<file path="config.mk">
export PLATFORM = asap7
export DESIGN_NAME = fetch_unit
export DESIGN_NICKNAME = d
export VERILOG_FILES = /design/src/rtl/fetch_unit.sv
export SDC_FILE = /design/constraint.sdc
export NUM_CORES = 1
export LEC_CHECK = 0
export ABC_CLOCK_PERIOD_IN_PS = 304
export BUFFER_PORTS_ARGS = -buffer_cell BUFx2_ASAP7_75t_R
export CORE_ASPECT_RATIO = 1.2
export CORE_MARGIN = 1
export CORE_UTILIZATION = 53
export CORNER = TC
export CTS_BUF_LIST = BUFx4_ASAP7_75t_R
export CTS_CLUSTER_DIAMETER = 50
export DETAILED_ROUTE_END_ITERATION = 10
export PLACE_DENSITY = 0.91
export SLEW_MARGIN = 20
export SYNTH_ARGS = -nofsm -noshare
export SYNTH_HDL_FRONTEND = slang
export SYNTH_SLANG_ARGS = --single-unit
</file>
<file path="constraint.sdc">
# times in ps, capacitances in fF
create_clock -name clk -period 304 [get_ports clk]
set_input_delay 15.2 -clock clk [delete_from_list [all_inputs] [get_ports clk]]
set_output_delay 15.2 -clock clk [all_outputs]
set_load 2 [all_outputs]
</file>
<file path="src/rtl/fetch_unit.sv">
// Instruction fetch stage. Owns the PC, addresses a 1-cycle-latency
// instruction memory, and presents fetched instructions to decode through a
// valid/ready output register. Handles decode stalls, branch redirects and a
// fetch enable that lets the pipeline drain without losing an address.
module fetch_unit #(
  parameter logic [31:0] RESET_PC  = 32'h0000_0000,
  parameter logic [31:0] NOP_INSTR = 32'hA800_0000
) (
  input  logic        clk,
  input  logic        rst_n,
  input  logic        fetch_en,
  input  logic        redirect_valid,
  input  logic [31:0] redirect_pc,
  output logic [31:0] imem_addr,
  input  logic [31:0] imem_instr,
  output logic        if_valid,
  input  logic        if_ready,
  output logic [31:0] if_instr,
  output logic [31:0] if_pc
);

  // Next address to issue.
  logic [31:0] pc_q, pc_d;
  // Address issued at the last edge; imem_instr currently holds its data.
  logic        req_valid_q, req_valid_d;
  logic [31:0] req_pc_q, req_pc_d;
  // Output register towards decode.
  logic        out_valid_q, out_valid_d;
  logic [31:0] out_instr_q, out_instr_d;
  logic [31:0] out_pc_q, out_pc_d;

  logic        accept;

  assign accept   = !out_valid_q || if_ready;
  assign if_valid = out_valid_q;
  assign if_instr = out_instr_q;
  assign if_pc    = out_pc_q;

  // Memory address: redirect target first, replay of the in-flight address
  // while stalled so the memory re-produces the same word, else the next PC.
  // Reset is folded in so the address settles to RESET_PC without an edge.
  always_comb begin
    if (!rst_n) begin
      imem_addr = RESET_PC;
    end else if (redirect_valid) begin
      imem_addr = redirect_pc;
    end else if (!accept) begin
      imem_addr = req_pc_q;
    end else begin
      imem_addr = pc_q;
    end
  end

  // Next-state selection: redirect > stall > accept (fetching or draining).
  always_comb begin
    pc_d        = pc_q;
    req_valid_d = req_valid_q;
    req_pc_d    = req_pc_q;
    out_valid_d = out_valid_q;
    out_instr_d = out_instr_q;
    out_pc_d    = out_pc_q;

    if (redirect_valid) begin
      // Flush the in-flight request and the held output; restart at target.
      req_pc_d    = redirect_pc;
      req_valid_d = 1'b1;
      pc_d        = redirect_pc + 32'd1;
      out_valid_d = 1'b0;
      out_instr_d = NOP_INSTR;
    end else if (accept) begin
      out_valid_d = req_valid_q;
      out_instr_d = req_valid_q ? imem_instr : NOP_INSTR;
      out_pc_d    = req_pc_q;
      if (fetch_en) begin
        req_pc_d    = pc_q;
        req_valid_d = 1'b1;
        pc_d        = pc_q + 32'd1;
      end else begin
        // Issue nothing; pc_q is kept so fetch resumes without a gap.
        req_valid_d = 1'b0;
      end
    end
  end

  // State registers with asynchronous active-low reset.
  always_ff @(posedge clk or negedge rst_n) begin
    if (!rst_n) begin
      pc_q        <= RESET_PC;
      req_valid_q <= 1'b0;
      req_pc_q    <= RESET_PC;
      out_valid_q <= 1'b0;
      out_instr_q <= NOP_INSTR;
      out_pc_q    <= 32'd0;
    end else begin
      pc_q        <= pc_d;
      req_valid_q <= req_valid_d;
      req_pc_q    <= req_pc_d;
      out_valid_q <= out_valid_d;
      out_instr_q <= out_instr_d;
      out_pc_q    <= out_pc_d;
    end
  end

endmodule

</file>
==> results of run 1 <==
[stage by stage]
| stage | setup WS, ps | total power [mW] |
|---|---|---|
| 6_report | -52.97 | 1.498 |
| 4_1_cts | -42.39 | 1.448 |
| 5_1_grt | -63.58 | 1.532 |
| 2_1_floorplan | -20.73 | 0.8791 |
| 3_3_place_gp | -2.674 | 1.021 |
| 3_5_place_dp | -5.315 | 1.029 |
[cells by family (layout without fill, tap and decap cells)]
kind of cell / count (synthesis) / after routing
other: 1 / 130
AOI/OAI and AO/OA: 254 / 254
xor gates and xnor gates: 16 / 16
buffers and inverters: 163 / 545
and+or+nand+nor: 276 / 277
DFF: 130 / 130
[critical path: stages, from the launching register on]
cell	delay (ps)
DFFASRHQNx1	84
NOR2x2	25
BUFx6f	26
BUFx12f	20
AND2x4	20
AO21x1	25
OAI21x1	15
AND2x2	25
BUFx6f	17
[worst max-delay path by stage]
stage,end,depth (start not counted),slack [ps]
6_report,imem_addr[18],8,-53
5_1_grt,imem_addr[18],8,-64
4_1_cts,imem_addr[14],8,-42
3_5_place_dp,pc_q[31],10,-5
3_3_place_gp,pc_q[31],10,-3
2_1_floorplan,pc_q[25],7,-21
[area by class of cell]
cell class / count / area, µm²
Tie cell: 130 / 5.686
Sequential cell: 130 / 49.28
Fill cell: 777 / 51.90
Clock inverter: 15 / 2.595
Multi-Input combinational cell: 547 / 58.23
Timing Repair Buffer: 410 / 35.94
Inverter: 103 / 4.520
Tap cell: 118 / 3.441
Clock buffer: 17 / 1.735
[cell usage in the layout, fill, tap and decap left out, drive strengths merged]
cell	count
NAND3	14
DFFASRHQN	130
AND4	7
AO221	1
AOI21	38
XNOR2	11
AO32	31
AOI22	5
NAND2	73
AND2	70
BUF	427
CKINVDC	4
OR4	11
TIEHI	130
XOR2	5
OR2	7
AND5	3
AOI221	4
OA21	52
OA211	26
AO33	1
NOR3	1
OR5	3
OR3	26
AND3	40
INV	114
AO21	61
NOR2	22
OAI21	27
AO22	8
[flip-flops by register name, summed over array words and instances (netlist names)]
signal	flops
req_pc_q	32
req_valid_q	1
pc_q	32
if_pc	32
if_valid	1
if_instr	32
[per-layer routing]
metal	up-vias	routed length [µm]	GRT usage
M1	3738	-	-
M2	5708	1026	0.3019
M5	4	193	0.04926
M6	2	0	0
M3	1348	1821	0.3085
M4	219	553	0.03858
M7	-	1	0
[what timing repair did]
action	CTS	global route
endpoints found under the setup margin	63	112
pin swaps	17	26
endpoints found under the hold margin	78	8
hold buffers	121	8
gates resized for setup	75	58
setup buffers	17	7
gates cloned	2	2
[report_power, final]
group          total (mW)  internal, mW  switching (mW)
registers           0.559         0.496          0.0626
clock network       0.380         0.136           0.244
logic               0.559         0.280           0.279
==> flow_summary_export.csv, run 1 <==
group,metric,value,unit
place,dpl_cell_area,139.6,µm²
final_layout,syn2layout_area_growth,40.90,%
final_layout,layout.nets,1408,
place,routabilityCongestion,0.5975,
setup_path,cp.arrival,342,ps
setup_path,rr_worst_depth,8,
place,io_buffers,165,
place,dp.cells,1282,
die,die_height,18.11,µm
die,dieArea,279.2,µm²
timing,hold_viol,0,
die,fp.coreArea,213.3,µm²
yosys,seq_area_frac_synth,0.4301,
clock_network,clkTransAtPathRegs,27,ps
power,peakVddDrop,3.769,mV
timing,fin_crit_sh,1.174,
die,die_w,15.42,µm
place,dp_hpwl,2.053,mm
die,initial_utilization,0.5370,
routing,drt_wl_total,3.596,mm
routing,drc,0,
yosys,synth_async_sr_flop_share,1.000,
clock_network,cts_sinks,130,
final_layout,fin_util,0.7567,
timing,hold_ws,1.868,ps
power,powerDensity,9278,mW/mm²
yosys,ys_warn_count,1,
power,p_leak,124.8,nW
run,maxCapViolCount,0,
yosys,synthAdderAreaFrac,0,
clock_network,clk-insertion-delay-late,80,ps
setup_path,crit_path_end_kind,"primary output",
yosys,ys_ff_latch,130,
clock_network,htreeDepth,4,
worst_hold_path,min_path_cells,5,
clock_network,cts_made_buffers,17,
yosys,synth_top_area_share,0.4301,
setup_path,critPathLaunch,"if_valid",
yosys,synth.distinct_cells,34,
final_layout,insertedDiodeCount,0,
timing,skew,6.884,ps
yosys,synth_comb_area_leader,"compound AO/OA/AOI/OAI gates",
routing,routedWlPerCell,2.446,µm
timing,worst_slack,-52.97,ps
die,io_pins,166,
grt,track_usage,0.1429,
run_status,violations,"negative setup slack",
setup_path,required,289,ps
grt,grt_overflow,0,
die,std_cell_rows,59,
timing,grt_setup_unrepaired,"yes",
setup_path,r2r-start,"if_valid",
yosys,synth_area_leaders,"DFFASRHQNx1, NAND2x1, AND2x2, AO21x1, OA21x2",
yosys,synth_xor_area_frac,0.02240,
timing,slew_headroom,0.5570,
final_layout,stdcell_count,1470,
timing,slew_violations,0,
timing,min_period,357.0,ps
yosys,synth.most_common_cell,"DFFASRHQNx1",
setup_path,cp-start-kind,"register",
timing,worstMarginPinSlew,141.8,ps
setup_path,r2r_end,"pc_q[6]",
routing,viasPerCell,7.496,
grt,grt_pass1_wl,5.095,mm
worst_hold_path,min_to,"if_instr[23]",
worst_hold_path,hold_start,"imem_instr[23]",
setup_path,r2r_slack,-17,ps
clock_network,ctsRootBufferMaster,"BUFx4",
worst_hold_path,hold_path_class,"in -> reg",
routing,vias,11020,
grt,grt_pass1_vias,9667,
yosys,synth_area,114.6,µm²
setup_path,crit_path_max_fanout,7,
routing,dr.pass1.iters,6,
setup_path,crit_type,"reg -> out",
final_layout,drive_above_1_share,0.4667,
timing,setup_violations,62,
yosys,synth_largest_area_cell,"DFFASRHQNx1",
timing,clock.fmax,2.801,GHz
yosys,syn_inst,840,
routing,drt_first_iter_violations,353,
timing,timing.setup.tns,-1630,ps
routing,ant_nets,0,
yosys,syn_area_per_cell,0.1364,µm²
clock_network,clk_path_buf_depth,2,
yosys,synth_compound_area_frac,0.2426,
clock_network,cts_tree,"built",
final_layout,fin_area,161.4,µm²
yosys,synth-simple-area-share,0.2242,
run_status,status,"finished with violations",
yosys,yosys-top-cells-count,"DFFASRHQNx1, INVx1, NAND2x1, AND2x2, AO21x1",
grt,grt_max_degree,45,
yosys,ys.flop_type,"DFFASRHQNx1",
Note: power is estimated with default switching activity, not from simulation.
==> inputs of run 2 (changes only) <==
--- a/config.mk
+++ b/config.mk
@@ -7,14 +7,16 @@
 export LEC_CHECK = 0
 export ABC_CLOCK_PERIOD_IN_PS = 304
 export BUFFER_PORTS_ARGS = -buffer_cell BUFx2_ASAP7_75t_R
+export CELL_PAD_IN_SITES_DETAIL_PLACEMENT = 1
+export CELL_PAD_IN_SITES_GLOBAL_PLACEMENT = 2
 export CORE_ASPECT_RATIO = 1.2
 export CORE_MARGIN = 1
-export CORE_UTILIZATION = 53
+export CORE_UTILIZATION = 34
 export CORNER = TC
 export CTS_BUF_LIST = BUFx4_ASAP7_75t_R
 export CTS_CLUSTER_DIAMETER = 50
 export DETAILED_ROUTE_END_ITERATION = 10
-export PLACE_DENSITY = 0.91
+export PLACE_DENSITY = 0.89
 export SLEW_MARGIN = 20
 export SYNTH_ARGS = -nofsm -noshare
 export SYNTH_HDL_FRONTEND = slang
==> flow_summary_export.csv, run 2 (same netlist as run 1, synthesis figures left out) <==
group,metric,value,unit
routing,drt_wl_total,3.523,mm
clock_network,cts_tree,"built",
power,p_leak,123.0,nW
setup_path,required,289,ps
setup_path,crit_path_end_kind,"primary output",
die,die_height,22.11,µm
timing,slew_violations,0,
timing,setup_violations,35,
run_status,violations,"negative setup slack",
setup_path,cp-endpoint,"imem_addr[10]",
routing,drt_first_iter_violations,245,
power,peakVddDrop,4.121,mV
grt,grt_pass1_wl,5.322,mm
run_status,status,"finished with violations",
routing,vias,10330,
final_layout,multiInputGateArea,57.30,µm²
die,die_w,18.76,µm
timing,hold_viol,0,
grt,grt_max_degree,64,
setup_path,r2r-start,"pc_q[0]",
setup_path,crit_path_cell_trace,"NOR2x2, BUFx12f, NAND2x2, OA211x2, AO21x1, AND2x2, BUFx6f",
setup_path,rr_worst_depth,6,
routing,dr.pass1.iters,4,
setup_path,slowest_delay,77,ps
run,maxCapViolCount,0,
final_layout,insertedDiodeCount,0,
final_layout,final_cell_mix,"BUFx2, DFFASRHQNx1, TIEHIx1",
clock_network,cts_made_buffers,17,
place,dp_hpwl,2.355,mm
power,powerDensity,8963,mW/mm²
place,routabilityCongestion,0.5633,
setup_path,cp-start-kind,"register",
place,dpl_cell_area,141.7,µm²
setup_path,worst_path_max_delay_cell,"DFFASRHQNx1",
die,initial_utilization,0.3437,
setup_path,r2r_slack,-6,ps
clock_network,ctsRootBufferMaster,"BUFx4",
setup_path,r2r_end,"pc_q[17]",
routing,ant_nets,0,
timing,clock.fmax,2.913,GHz
final_layout,fin_util,0.4840,
setup_path,critical-path-top-delay-family,"flip-flops",
setup_path,critPathLaunch,"if_valid",
timing,min_period,343.3,ps
timing,worstMarginPinSlew,118.9,ps
final_layout,syn2layout_area_growth,40.84,%
setup_path,cp.arrival,328,ps
clock_network,clkTransAtPathRegs,25,ps
grt,track_usage,0.1023,
die,io_pins,166,
final_layout,layout.nets,1434,
place,io_buffers,165,
setup_path,crit_type,"reg -> out",
timing,worst_slack,-39.33,ps
die,fp.coreArea,333.4,µm²
timing,fin_crit_sh,1.129,
final_layout,regArea,49.28,µm²
routing,routedWlPerCell,2.309,µm
clock_network,htreeDepth,4,
final_layout,fin_area,161.4,µm²
timing,slew_headroom,0.6285,
die,std_cell_rows,74,
grt,grt_pass1_vias,9718,
grt,grt_overflow,0,
clock_network,clk_path_buf_depth,2,
final_layout,fillers,2322,
final_layout,layout_commonest_cell,"BUFx2",
routing,viasPerCell,6.767,
timing,skew,7.774,ps
die,dieArea,414.7,µm²
setup_path,worst-path-buf-inv,2,
worst_hold_path,hold_path_class,"in -> async",
clock_network,cts_sinks,130,
timing,grt_setup_unrepaired,"yes",
routing,drc,0,
setup_path,crit_path_max_fanout,6,
final_layout,drive_above_1_share,0.4739,
clock_network,clk-insertion-delay-late,81,ps
setup_path,path_depth,7,
## run 2: cell count changes in the layout (fill, tap and decap cells not counted), sizes merged
| cell | delta |
|---|---|
| BUF | +26 |
| CKINVDC | -3 |
| INV | +3 |
## run 2: per-stage QoR
stage / cells / hold slack, ps / worst slack (ps) / setup TNS (ps) / power (mW)
after floorplan: 969 / -11.47 / -20.73 / -80.45 / 0.8791
after global placement: 1323 / 26.95 / -17.80 / -464.1 / 1.034
after detailed placement: 1323 / 26.72 / -21.43 / -600.4 / 1.040
after CTS: 1504 / 0.05368 / -46.02 / -1331 / 1.432
after global routing: 1526 / 0.08256 / -54.35 / -1562 / 1.497
final: 1526 / 2.293 / -39.33 / -1092 / 1.446
## run 2: worst min-delay path by stage
stage	start	end	depth (start not counted)
2_1_floorplan	rst_n	if_instr[27]	0
3_3_place_gp	rst_n	pc_q[29]	1
3_5_place_dp	rst_n	pc_q[22]	1
4_1_cts	imem_instr[16]	if_instr[16]	5
5_1_grt	imem_instr[16]	if_instr[16]	5
6_report	rst_n	pc_q[29]	4
## run 2: area by class of cell
type,instances,area share
inverter,103,0.02810
clock buffer,17,0.01075
tie,130,0.03524
multi-input combinational,547,0.3551
timing repair buffer,436,0.2290
sequential,130,0.3054
tap,148,0.02675
clock inverter,15,0.009668
## run 2: power breakdown
part	switching (mW)	internal [mW]
clock	0.220	0.125
sequential	0.0591	0.496
combinational	0.268	0.278
total	0.547	0.899
## run 2: repair_timing
action,4_1_cts,5_1_grt
endpoints found under the setup margin,64,89
hold endpoints to repair,166,7
gates cloned,4,4
pin swaps,9,23
gates resized for setup,42,33
hold buffers,140,6
setup buffers,5,13
## run 2: layer usage
metal / global-route usage / vias up / routed length, µm
M7: 0 / - / 0
M6: 0 / 0 / 0
M5: 0.02579 / 0 / 100
M4: 0.02522 / 104 / 323
M3: 0.2167 / 659 / 1798
M2: 0.2297 / 5772 / 1301
M1: - / 3791 / -
## run 2: worst reg2reg max path: cells and delay by family, from the launching register on
kind	cells	stage delay, ps
AOI/OAI and AO/OA	2	69
DFF	1	66
and+or+nand+nor	4	169
==> inputs of run 3 (changes only) <==
--- a/config.mk
+++ b/config.mk
@@ -5,18 +5,18 @@
 export SDC_FILE = /design/constraint.sdc
 export NUM_CORES = 1
 export LEC_CHECK = 0
-export ABC_CLOCK_PERIOD_IN_PS = 304
+export ABC_CLOCK_PERIOD_IN_PS = 344
 export BUFFER_PORTS_ARGS = -buffer_cell BUFx2_ASAP7_75t_R
 export CELL_PAD_IN_SITES_DETAIL_PLACEMENT = 1
 export CELL_PAD_IN_SITES_GLOBAL_PLACEMENT = 2
 export CORE_ASPECT_RATIO = 1.2
 export CORE_MARGIN = 1
-export CORE_UTILIZATION = 34
+export CORE_UTILIZATION = 38
 export CORNER = TC
 export CTS_BUF_LIST = BUFx4_ASAP7_75t_R
 export CTS_CLUSTER_DIAMETER = 50
 export DETAILED_ROUTE_END_ITERATION = 10
-export PLACE_DENSITY = 0.89
+export PLACE_DENSITY = 0.94
 export SLEW_MARGIN = 20
 export SYNTH_ARGS = -nofsm -noshare
 export SYNTH_HDL_FRONTEND = slang
==> constraint.sdc (replaced) <==
# times in ps, capacitances in fF
create_clock -name clk -period 344 [get_ports clk]
set_input_delay 17.2 -clock clk [delete_from_list [all_inputs] [get_ports clk]]
set_output_delay 17.2 -clock clk [all_outputs]
set_load 2 [all_outputs]
==> flow_summary_export.csv, run 3 (same netlist as run 1, synthesis figures left out) <==
group,metric,value,unit
final_layout,fillers,2166,
place,dp.cells,1254,
power,pwr-share-clk,0.239,
routing,m3_length,1.713,mm
routing,wl_m2,1.240,mm
power,seqPwrFrac,0.406,
timing,grt_setup_unrepaired,"yes",
final_layout,final_cell_mix,"BUFx2, DFFASRHQNx1, TIEHIx1",
clock_network,htreeDepth,4,
routing,ant_nets,0,
setup_path,rr_worst_depth,9,
clock_network,ctsRootBufferMaster,"BUFx4",
final_layout,regArea,49.28,µm²
timing,setup_violations,0,
clock_network,clk_path_buf_depth,2,
worst_hold_path,min_to,"req_pc_q[30]",
worst_hold_path,hold_path_class,"in -> reg",
grt,use_m4,0.02257,
timing,slew_headroom,0.4303,
power,powerDensity,8112,mW/mm²
die,die_w,17.85,µm
power,power_switching,0.4637,mW
setup_path,crit_path_end_kind,"primary output",
power,peakVddDrop,3.074,mV
grt,grt_pass1_vias,9322,
grt,grt.busiest_layer,"M2",
power,p_leak,107.2,nW
routing,dr.pass1.iters,4,
grt,grt_overflow,0,
timing,hold_viol,0,
final_layout,multiInputGateArea,56.42,µm²
power,intPower,0.7563,mW
place,dpl_cell_area,135.9,µm²
power,share_comb_of_total_power,0.355,
final_layout,layout.nets,1338,
routing,drt_wl_total,3.329,mm
clock_network,cts_tree,"built",
worst_hold_path,min_path_cells,5,
routing,routedWlPerCell,2.341,µm
place,dp_hpwl,2.185,mm
timing,fin_crit_sh,0.9993,
routing,drt_first_iter_violations,162,
final_layout,syn2layout_area_growth,31.29,%
run,maxCapViolCount,0,
die,std_cell_rows,70,
timing,skew,6.636,ps
final_layout,drive_above_1_share,0.4298,
setup_path,required,327,ps
timing,slew_violations,0,
clock_network,cts_sinks,130,
routing,vias,9789,
final_layout,layout_commonest_cell,"BUFx2",
final_layout,insertedDiodeCount,0,
run_status,status,"complete, no violations",
timing,min_period,343.7,ps
setup_path,r2r_slack,3,ps
routing,viasPerCell,6.884,
place,io_buffers,165,
power,switching_share,0.3800,
setup_path,cp.arrival,327,ps
final_layout,stdcell_count,1422,
die,initial_utilization,0.3831,
clock_network,clkTransAtPathRegs,25,ps
place,routabilityCongestion,0.5762,
die,fp.coreArea,299.0,µm²
setup_path,crit_path_max_fanout,5,
die,dieArea,375.2,µm²
die,io_pins,166,
worst_hold_path,hold_start,"redirect_pc[30]",
grt,grt_util_m3,0.2305,
setup_path,crit_type,"reg -> out",
grt,grt_max_degree,67,
clock_network,cts_made_buffers,17,
setup_path,r2r-start,"if_valid",
clock_network,clk-insertion-delay-late,78,ps
setup_path,r2r_end,"pc_q[18]",
grt,use_m2,0.2434,
die,die_height,21.02,µm
timing,clock.fmax,2.909,GHz
grt,track_usage,0.1076,
grt,grt_pass1_wl,5.098,mm
setup_path,cp-start-kind,"register",
routing,dr_wl_m4,277,µm
timing,worstMarginPinSlew,182.3,ps
routing,drc,0,
final_layout,fin_area,150.4,µm²
-- run 3: worst max-delay path by stage --
stage / start / endpoint / slack [ps]
after floorplan: pc_q[0] / pc_q[17] / 15
after global placement: redirect_valid / pc_q[25] / 18
after detailed placement: redirect_valid / pc_q[25] / 13
after CTS: if_valid / imem_addr[31] / -1
after global routing: if_valid / imem_addr[1] / -12
final: if_valid / imem_addr[6] / 0.3
-- run 3: power groups by stage --
stage,clock network (mW),registers [mW],logic [mW]
3_5_place_dp,0,0.505,0.388
5_1_grt,0.310,0.499,0.454
4_1_cts,0.294,0.494,0.422
3_3_place_gp,0,0.504,0.385
2_1_floorplan,0,0.495,0.282
6_report,0.291,0.495,0.433
-- run 3: layout make-up --
cell class	count	area share
tie	130	0.03780
multi-input combinational	546	0.3751
inverter	103	0.03014
clock inverter	15	0.007948
sequential	130	0.3276
clock buffer	17	0.01153
timing repair buffer	341	0.1827
tap	140	0.02714
-- run 3: repair_timing --
item | CTS | global route
hold buffers | 122 | 3
setup buffers | 6 | 1
resized for setup | 13 | 32
hold endpoints to repair | 84 | 3
pin swaps | 2 | 5
endpoints found under the setup margin | 21 | 32
cloned | 3 | 1
-- run 3: per-stage QoR --
step                      setup TNS [ps]  power, mW    util  hold slack [ps]  setup slack (ps)
after global placement                 0     0.8882  0.4545            40.73             18.38
after floorplan                        0     0.7769       -           -9.468             14.87
after CTS                         -4.319      1.210  0.4981           0.1404            -1.072
after detailed placement               0     0.8929  0.4545            40.96             13.19
after global routing              -190.2      1.263  0.5030            1.150            -11.68
final                                  0      1.220  0.5030            5.275            0.2546
-- run 3: routing by layer --
layer	part of all wire	vias to the layer above
M1	-	3598
M2	0.37	5514
M3	0.51	575
M4	0.083	102
M5	0.029	0
M6	0	0
M7	0	-
-- run 3: worst max-delay path, stage by stage (launching register included) --
cell and delay, ps:
DFFASRHQNx1 74, BUFx3 29, OR2x6 30, BUFx6f 20
AND2x4 17, AO21x1 23, OAI21x1 12, AND2x2 23
BUFx3 19
